### src/rtl/btb_pkg.sv
// Shared types and default sizing for the BTB target-update path.
package btb_pkg;

  localparam int BTB_UPD_DEPTH = 8;
  localparam int BTB_PC_W      = 64;

  typedef struct packed {
    logic [BTB_PC_W-1:0] pc;
    logic [BTB_PC_W-1:0] target;
  } btb_upd_t;

endpackage

### src/rtl/btb_upd_fifo.sv
// Circular buffer with up to two pushes and two pops per cycle plus an entry count.
// With BTB_UPD_COALESCE_EN it also exposes storage and accepts in-place overwrites.
module btb_upd_fifo
  import btb_pkg::*;
#(
  parameter int DEPTH = BTB_UPD_DEPTH,
  parameter int W     = 2 * BTB_PC_W
) (
  input  logic                       clock,
  input  logic                       reset,
  input  logic                       wr0_en,
  input  logic [W-1:0]               wr0_data,
  input  logic                       wr1_en,
  input  logic [W-1:0]               wr1_data,
  input  logic [1:0]                 pop_cnt,
`ifdef BTB_UPD_COALESCE_EN
  input  logic                       ovr0_en,
  input  logic [$clog2(DEPTH)-1:0]   ovr0_idx,
  input  logic [W-1:0]               ovr0_data,
  input  logic                       ovr1_en,
  input  logic [$clog2(DEPTH)-1:0]   ovr1_idx,
  input  logic [W-1:0]               ovr1_data,
  output logic [DEPTH*W-1:0]         mem_flat,
  output logic [$clog2(DEPTH)-1:0]   head,
`endif
  output logic [W-1:0]               rd0_data,
  output logic [W-1:0]               rd1_data,
  output logic [$clog2(DEPTH):0]     count
);

  localparam int AW = $clog2(DEPTH);
  localparam int CW = AW + 1;

  logic [W-1:0]  mem [DEPTH];
  logic [AW-1:0] head_q, tail_q;
  logic [AW-1:0] head_p1, tail_p1;
  logic [CW-1:0] count_q;

  assign head_p1 = head_q + AW'(1);
  assign tail_p1 = tail_q + AW'(1);

  // A lone push always lands at the tail; the caller compacts its pushes onto wr0 first.
  always_ff @(posedge clock or negedge reset) begin
    if (!reset) begin
      for (int i = 0; i < DEPTH; i++) mem[i] <= '0;
      head_q  <= '0;
      tail_q  <= '0;
      count_q <= '0;
    end else begin
      if (wr0_en) mem[tail_q]  <= wr0_data;
      if (wr1_en) mem[tail_p1] <= wr1_data;
`ifdef BTB_UPD_COALESCE_EN
      if (ovr0_en) mem[ovr0_idx] <= ovr0_data;
      if (ovr1_en) mem[ovr1_idx] <= ovr1_data;
`endif
      tail_q  <= tail_q + AW'(wr0_en) + AW'(wr1_en);
      head_q  <= head_q + AW'(pop_cnt);
      count_q <= count_q + CW'(wr0_en) + CW'(wr1_en) - CW'(pop_cnt);
    end
  end

  assign rd0_data = mem[head_q];
  assign rd1_data = mem[head_p1];
  assign count    = count_q;

`ifdef BTB_UPD_COALESCE_EN
  assign head = head_q;
  for (genvar g = 0; g < DEPTH; g++) begin : g_flat
    assign mem_flat[g*W +: W] = mem[g];
  end
`endif

endmodule

### src/rtl/btb_update_buffer.sv
// Queues taken-branch targets from two commit slots and drains them onto the BTB write ports.
// Optional BTB_UPD_COALESCE_EN merges pushes into queued entries with the same PC.
module btb_update_buffer
  import btb_pkg::*;
#(
  parameter int DEPTH = BTB_UPD_DEPTH,
  parameter int PC_W  = BTB_PC_W
) (
  input  logic                     clock,
  input  logic                     reset,
  input  logic                     cm_br1_valid,
  input  logic                     cm_br1_taken,
  input  logic [PC_W-1:0]          cm_br1_pc,
  input  logic [PC_W-1:0]          cm_br1_target,
  input  logic                     cm_br2_valid,
  input  logic                     cm_br2_taken,
  input  logic [PC_W-1:0]          cm_br2_pc,
  input  logic [PC_W-1:0]          cm_br2_target,
  input  logic                     btb_busy,
  output logic                     upd_ready,
  output logic [PC_W-1:0]          pc_idx1,
  output logic [PC_W-1:0]          target_pc1,
  output logic                     target_pc1_valid,
  output logic [PC_W-1:0]          pc_idx2,
  output logic [PC_W-1:0]          target_pc2,
  output logic                     target_pc2_valid,
  output logic [$clog2(DEPTH):0]   occupancy
);

  localparam int AW = $clog2(DEPTH);
  localparam int CW = AW + 1;
  localparam int W  = 2 * PC_W;

  logic         take1, take2, push1, push2;
  logic         alloc1, alloc2;
  logic [1:0]   pop_cnt;
  logic         wr0_en, wr1_en;
  logic [W-1:0] wr0_data, wr1_data, ent1, ent2;
  logic [W-1:0] rd0_data, rd1_data;

  // Ready only looks at registered occupancy, so this cycle's pops never count as credit.
  assign upd_ready        = (occupancy <= CW'(DEPTH - 2));
  assign target_pc1_valid = (occupancy != '0) & ~btb_busy;
  assign target_pc2_valid = (occupancy >= CW'(2)) & ~btb_busy;
  assign pop_cnt          = 2'(target_pc1_valid) + 2'(target_pc2_valid);

  assign take1 = cm_br1_valid & cm_br1_taken & upd_ready;
  assign take2 = cm_br2_valid & cm_br2_taken & upd_ready;
  // Same PC in both slots: the younger target supersedes, so slot 1 is dropped.
  assign push1 = take1 & ~(take2 & (cm_br1_pc == cm_br2_pc));
  assign push2 = take2;

  assign ent1 = {cm_br1_pc, cm_br1_target};
  assign ent2 = {cm_br2_pc, cm_br2_target};

`ifdef BTB_UPD_COALESCE_EN
  logic [DEPTH*W-1:0] mem_flat;
  logic [AW-1:0]      head;
  logic               hit1, hit2;
  logic [AW-1:0]      hit1_idx, hit2_idx;
  logic [AW-1:0]      off;
  logic               live;

  // Entries leaving this cycle are not merge candidates; a match there allocates anew.
  always_comb begin
    hit1     = 1'b0;
    hit2     = 1'b0;
    hit1_idx = '0;
    hit2_idx = '0;
    off      = '0;
    live     = 1'b0;
    for (int i = 0; i < DEPTH; i++) begin
      off  = AW'(i) - head;
      live = (CW'(off) < occupancy) && (CW'(off) >= CW'(pop_cnt));
      if (live && !hit1 && (mem_flat[i*W+PC_W +: PC_W] == cm_br1_pc)) begin
        hit1     = 1'b1;
        hit1_idx = AW'(i);
      end
      if (live && !hit2 && (mem_flat[i*W+PC_W +: PC_W] == cm_br2_pc)) begin
        hit2     = 1'b1;
        hit2_idx = AW'(i);
      end
    end
  end

  assign alloc1 = push1 & ~hit1;
  assign alloc2 = push2 & ~hit2;
`else
  assign alloc1 = push1;
  assign alloc2 = push2;
`endif

  assign wr0_en   = alloc1 | alloc2;
  assign wr0_data = alloc1 ? ent1 : ent2;
  assign wr1_en   = alloc1 & alloc2;
  assign wr1_data = ent2;

  btb_upd_fifo #(
    .DEPTH (DEPTH),
    .W     (W)
  ) u_fifo (
    .clock     (clock),
    .reset     (reset),
    .wr0_en    (wr0_en),
    .wr0_data  (wr0_data),
    .wr1_en    (wr1_en),
    .wr1_data  (wr1_data),
    .pop_cnt   (pop_cnt),
`ifdef BTB_UPD_COALESCE_EN
    .ovr0_en   (push1 & hit1),
    .ovr0_idx  (hit1_idx),
    .ovr0_data (ent1),
    .ovr1_en   (push2 & hit2),
    .ovr1_idx  (hit2_idx),
    .ovr1_data (ent2),
    .mem_flat  (mem_flat),
    .head      (head),
`endif
    .rd0_data  (rd0_data),
    .rd1_data  (rd1_data),
    .count     (occupancy)
  );

  assign pc_idx1    = rd0_data[W-1:PC_W];
  assign target_pc1 = rd0_data[PC_W-1:0];
  assign pc_idx2    = rd1_data[W-1:PC_W];
  assign target_pc2 = rd1_data[PC_W-1:0];

endmodule

### config.mk
export PLATFORM = ihp-sg13g2
export DESIGN_NAME = btb_update_buffer
export DESIGN_NICKNAME = d
export VERILOG_FILES = /design/src/rtl/btb_pkg.sv /design/src/rtl/btb_upd_fifo.sv /design/src/rtl/btb_update_buffer.sv
export SDC_FILE = /design/constraint.sdc
export NUM_CORES = 2
export LEC_CHECK = 0
export ABC_AREA = 1
export BUFFER_PORTS_ARGS = -buffer_cell sg13g2_buf_2
export CAP_MARGIN = 20
export CORE_MARGIN = 25
export CORE_UTILIZATION = 62
export CTS_BUF_LIST = sg13g2_buf_8
export CTS_CLUSTER_DIAMETER = 40
export CTS_CLUSTER_SIZE = 8
export DETAILED_ROUTE_END_ITERATION = 12
export PLACE_DENSITY = 0.93
export RECOVER_POWER = 100
export SYNTH_ARGS = -nofsm -noshare
export SYNTH_HDL_FRONTEND = slang
export SYNTH_SLANG_ARGS = --single-unit
export TNS_END_PERCENT = 30
### constraint.sdc
create_clock -name clock -period 2.6 [get_ports clock]
set_input_delay 0.52 -clock clock [delete_from_list [all_inputs] [get_ports clock]]
set_output_delay 0.52 -clock clock [all_outputs]
set_load 0.02 [all_outputs]
==> After elaboration in Yosys (flattened, before gate mapping) <==
Cells that the tools add are included.
{ "word_totals": {"romBits": 0, "input_bits": 263, "latch_bits": 0, "mem_count": 0, "word_cells": 63, "output_inout_bits": 263, "regBits": 1034, "ram_bits": 0} }
{ "classes": {"order_cmp": 8, "div_mod_pow": 0, "add_sub_neg": 9, "shifts": 0, "mux": 15, "eq_ne": 1, "n_mul": 0, "bitwise": 16, "n_reduce_logical": 3} }
{ "op_table": {"columns": ["cell", "n"], "rows": [
  ["$bwmux 1024", 2],
  ["$mux 1024", 2],
  ["$mux 128", 7],
  ["$bmux 128 s3", 2],
  ["$demux 128 s3", 2],
  ["$eq 64x64->1", 1],
  ["$ge 4x4->1 const B", 4],
  ["$not 3->4", 4],
  ["$and 1x1->1", 9],
  ["$add 4x1->4", 2],
  ["$lt 4x1->1 const B", 2],
  ["$add 3x1->3", 2],
  ["$add 3x1->3 const B", 2],
  ["$ge 4x2->1 const B", 1],
  ["$le 4x3->1 const B", 1],
  ["$reduce_bool 4->1", 1],
  ["$sub 4x2->4", 1],
  ["$add 3x2->3", 1],
  ["$add 1x1->2", 1],
  ["$logic_and 1x1->1", 2],
  ["$not 1->1", 2],
  ["$or 1x1->1", 1]
]} }

==> Longest topological paths before layout <==
{ "depth": {"word_depth": 10, "mapped_depth": 21, "depth_no_buf": 16} }

==> Hierarchy <==
Synthesis repeated with hierarchy kept, for this count alone.
{ "unflattened": {"hier_cells": 8632, "area_unflattened_um2": 120184.3} }
{ "by_module_without_submodules": {"columns": ["module", "area_each_um2", "seq_area_each_um2", "n_inst", "cells_each"], "rows": [
  ["btb_upd_fifo", 115055.0, 50654.4, 1, 8060],
  ["btb_update_buffer", 5129.3, 0.0, 1, 572]
]} }

==> Least setup slack after synthesis <==
No wires, ideal clock.
{ "synth_path": {"path_kind": "in2reg", "from": "in cm_br2_pc[4]", "to": "reg u_fifo.mem[858] (netlist name)", "setup_time_ns": 0.126, "path_slack_ns": 0.583, "arrival_time_ns": 1.891, "stages": 19, "n_path_buf": 6, "path_cell_list": "buf_4 -> xor2_1 -> nor2_1 -> nor2b_1 -> nand3_1 -> nor2_2 -> nand2_2 -> nand2_2 -> buf_8 -> nand2_2 -> buf_8 -> nand2_2 -> nor2_1 -> buf_4 -> nor2_2 -> inv_4 -> buf_16 -> buf_8 -> o21ai_1"} }
{ "synth_between": {"elab_chain_cells": 9, "word_cells_on_any_way": 11, "cone_classes": "eq/ne: 1; mux: 5; bitwise: 5"} }
{ "synth_rtl": {"columns": ["element", "line_no", "rtl"], "rows": [
  ["start: declaration", "btb_update_buffer.sv:17", "input logic [PC_W-1:0] cm_br2_pc,"],
  ["$eq 64x64->1 *", "btb_update_buffer.sv:50", "assign push1 = take1 & ~(take2 & (cm_br1_pc == cm_br2_pc));"],
  ["$and 1x1->1 *", "btb_update_buffer.sv:50", null],
  ["$not 1->1 *", "btb_update_buffer.sv:50", null],
  ["$and 1x1->1 *", "btb_update_buffer.sv:50", null],
  ["$mux 128", "btb_update_buffer.sv:94", "assign wr0_data = alloc1 ? ent1 : ent2;"],
  ["$bwmux 1024", "btb_upd_fifo.sv:50", "if (wr0_en) mem[tail_q] <= wr0_data;"],
  ["$mux 1024", "btb_upd_fifo.sv:50", null],
  ["$bwmux 1024", "btb_upd_fifo.sv:51", "if (wr1_en) mem[tail_p1] <= wr1_data;"],
  ["$mux 1024 *", "btb_upd_fifo.sv:51", null],
  ["end signal: indexed assignment", "btb_upd_fifo.sv:50", null],
  ["end signal: indexed assignment", "btb_upd_fifo.sv:51", null],
  ["end: declaration", "btb_upd_fifo.sv:34", "logic [W-1:0] mem [DEPTH];"]
]} }
Mark *: on every way between the ends. The rest lies on a longest branch, timed or not.

==> Worst setup path in the final report <==
{ "layout_path": {"from": "in cm_br2_pc[12]", "to": "reg u_fifo.mem[217] (netlist name)"} }
Same word-level chain as after synthesis.

==> flow_summary_export.csv <==
group,metric,value,unit
finish,fillers,6096,
clock_tree,insertion_delay,0.52,ns
logic_synthesis,netlist_area,0.1106,mm^2
critical_path,crit_top_cell,"nor2_1",
place,io_buffers,525,
critical_path,critPathTopFamily,"simple AND/OR/NAND/NOR gates",
grt,track_usage,23.65,%
sta,fanout_violations,1,
sta,drv_slew,0,
logic_synthesis,ys_ff_latch,1034,
grt,antenna_found_initial,0,
place,routabilityCongestion,0.5995,
drt,route.metal3.wl,165700,um
floorplan,ioPinCount,526,
sta,setup_violations,14,
floorplan,rows,111,
drt,antenna_left,0,
hold_path,hp-class,"in2reg",
clock_tree,path_clk_slew,0.04,ns
drt,vias,81200,
sta,period_share,102.1,%
logic_synthesis,synth_fp_nets,7627,
logic_synthesis,synth_most_common_cell,"a22oi_1",
critical_path,cp.arrival,3.01,ns
logic_synthesis,synth_area_leader_cell,"dfrbpq_1",
sta,finClkSkew,0.04598,ns
logic_synthesis,yosys-mux-area-fraction,1.953,%
floorplan,fp.dieH,472.4,um
logic_synthesis,synth_ff_type,"dfrbpq_1",
critical_path,cp-start-kind,"input pin",
clock_tree,htree_levels,5,
sta,rsz0062_at_grt,"true",
run_status,status,"complete, but fails checks",
grt,grt_pass1_wl,610900,um
finish,stdcell_area,0.1317,mm^2
finish,layout-drive-gt1-share,19.75,%
power_and_ir_drop,ir_drop,13.76,mV
place,placed_area,0.1243,mm^2
run_status,violations,"max-fanout violations, negative setup slack",
place,place_hpwl,286700,um
place,placed_cells,8547,
critical_path,critPathMaxFanout,6,
floorplan,tapCellCount,0,
sta,period_minus_slack,2.655,ns
run,cap_violations,0,
clock_tree,cts_tree,"built",
logic_synthesis,synthXorXnorAreaFrac,0.8928,%
logic_synthesis,yosysTopAreaCellShare,45.82,%
logic_synthesis,syn_avg_cell_area,15.02,um^2
sta,max_freq,376.6,MHz
clock_tree,cts-root-buf,"buf_8",
sta,fin_tns_setup,-0.3050,ns
logic_synthesis,syn_inst,7364,
power_and_ir_drop,power.density,673.4,mW/mm^2
logic_synthesis,synth_comb_area_leader,"compound AO/OA/AOI/OAI gates",
sta,finalHoldViolations,0,
logic_synthesis,synth_area_leaders,"dfrbpq_1 (46%), a22oi_1 (15%), o21ai_1 (9.0%)",
finish,final_nets,9060,
clock_tree,clockBufferDepth,4,
sta,maxSlewHeadroom,78.14,%
drt,vias_per_cell,9.067,
clock_tree,clkSinkCount,1034,
logic_synthesis,ys_warn_count,1,
grt,grt_start_max_net_pins,17,
logic_synthesis,ys_seq_area_share,45.82,%
critical_path,cp.required,2.95,ns
logic_synthesis,yosys.area_share.simple,7.722,%
logic_synthesis,synth.distinct_cells,32,
drt,drt-pass1-iter-count,8,
drt,dr.first_iter.drc_count,14480,
drt,wl_metal2,153800,um
floorplan,dieArea,0.2231,mm^2
drt,drcViolationCount,0,
critical_path,cp.buffers_inverters,6,
finish,fin_cells,8955,
logic_synthesis,synthTopCellsByCount,"a22oi_1 (1579), o21ai_1 (1095), inv_1 (1050)",
floorplan,die_w,472.4,um
clock_tree,hold_buffers,0,
finish,synthToLayoutAreaGrowth,19.10,%
sta,setup_slack,-0.05546,ns
drt,routedWlPerCell,49.91,um
grt,grt_overflow,0,
critical_path,cpMaxStageDelayCell,"nand2_1",
grt,grt_pass1_vias,71910,
drt,top_layer_used,"Metal5",
floorplan,start_util,62.48,%
floorplan,coreArea,0.1770,mm^2
drt,wl,447000,um
critical_path,crit_chain,"buf_2, xnor2_1, buf_8, nand2_1, nor2_1, nand2_1, nor2_1, nand2_1, nor2_1, nand2_2, nand3_1, nand2b_1, buf_1, nor2_1, buf_2, buf_1, buf_2, a22oi_1, o21ai_1",
critical_path,worstSetupPathType,"in2reg",
sta,worstMarginPinSlew,0.5481,ns
logic_synthesis,synth-compound-area-share,29.41,%
finish,diodes,0,
place,pre_cts_ws,-0.2670,ns
critical_path,slowest_delay,0.22,ns
drt,dr_wl_metal4,114900,um
power_and_ir_drop,leakagePower,4.201,uW
critical_path,end_kind,"flop",
clock_tree,numCtsBuffers,246,
-- sequential cells by signal (all words and copies together) (netlist names) --
name and flops:
u_fifo.mem 1024, u_fifo.count 4, u_fifo.tail_q 3, u_fifo.head_q 3
-- timing repair --
item | CTS | global route
setup buffers | 1 | 1
pin swaps | 6 | 15
resized for setup | 198 | 218
setup endpoints to repair | 240 | 215
-- cells in the final DEF (no fill, tap or decap), types with 32 or more instances in the layout --
cell      count
a21oi_1     190
a221oi_1    243
a22oi_1    1579
and2_1       50
and3_1       89
buf_1       778
buf_16       32
buf_2       834
buf_4       305
buf_8       457
dfrbpq_1   1032
inv_1      1077
inv_2        58
inv_4        38
mux2_1      119
nand2_1     198
nand3_1      65
nor2_1      506
nor4_1       79
o21ai_1    1095
xnor2_1      47
-- tightest hold or removal path: stages --
cell	delay [ns]
buf_2	0.11
a22oi_1	0.09
o21ai_1	0.04
-- worst paths after layout --
check | startpoint | end | slack (ns) | depth (start not counted)
worst max-delay path | cm_br2_pc[12] | u_fifo.mem[217] | -0.06 | 19
worst min-delay path | cm_br2_target[17] | u_fifo.mem[273] | 0.30 | 3
worst max register to register | u_fifo.count[0] | u_fifo.mem[420] | 0.22 | 12
worst min register to register | u_fifo.mem[693] | u_fifo.mem[693] | 0.32 | 2
max in group asynchronous | reset | u_fifo.mem[327] | 0.54 | 6
min in group asynchronous | reset | u_fifo.mem[271] | 0.82 | 2
-- report_power, final --
group / internal, uW / switching, uW
sequential: 32300 / 4600
clock: 8320 / 5870
combinational: 12900 / 24700
-- per-layer routing --
layer	vias to the layer above	GRT usage, %
Metal5	-	0.5514
Metal4	1795	10.74
Metal3	13620	33.25
Metal2	35660	52.99
Metal1	30120	-
-- layout make-up --
cell class                 count  area, um^2  share of cell area [%]
sequential                  1034       50660                   38.45
multi-input combinational   4339       44460                   33.75
timing repair buffer        2122       23170                   17.59
clock buffer                 284        6699                   5.085
inverter                    1054        5753                   4.367
clock inverter               122       997.9                  0.7575
-- stage by stage --
step | total power (uW) | hold slack (ns) | utilization [%]
2_1_floorplan | 53730 | 0.2861 | -
3_3_place_gp | 66770 | 0.2973 | 70.19
3_5_place_dp | 68770 | 0.3022 | 70.19
4_1_cts | 84590 | 0.2548 | 74.85
5_1_grt | 90500 | 0.2042 | 74.42
6_report | 88710 | 0.3042 | 74.42
-- logic make-up (layout without fill, tap and decap cells) --
kind of cell / count (synthesis) / after routing
XOR/XNOR: 68 / 68
AND/OR/NAND/NOR: 1025 / 1025
buffers and inverters: 1991 / 3582
multiplexers: 119 / 119
flip-flops: 1034 / 1034
AO/OA/AOI/OAI: 3127 / 3127
No activity file was read; power rests on OpenSTA's default activity.
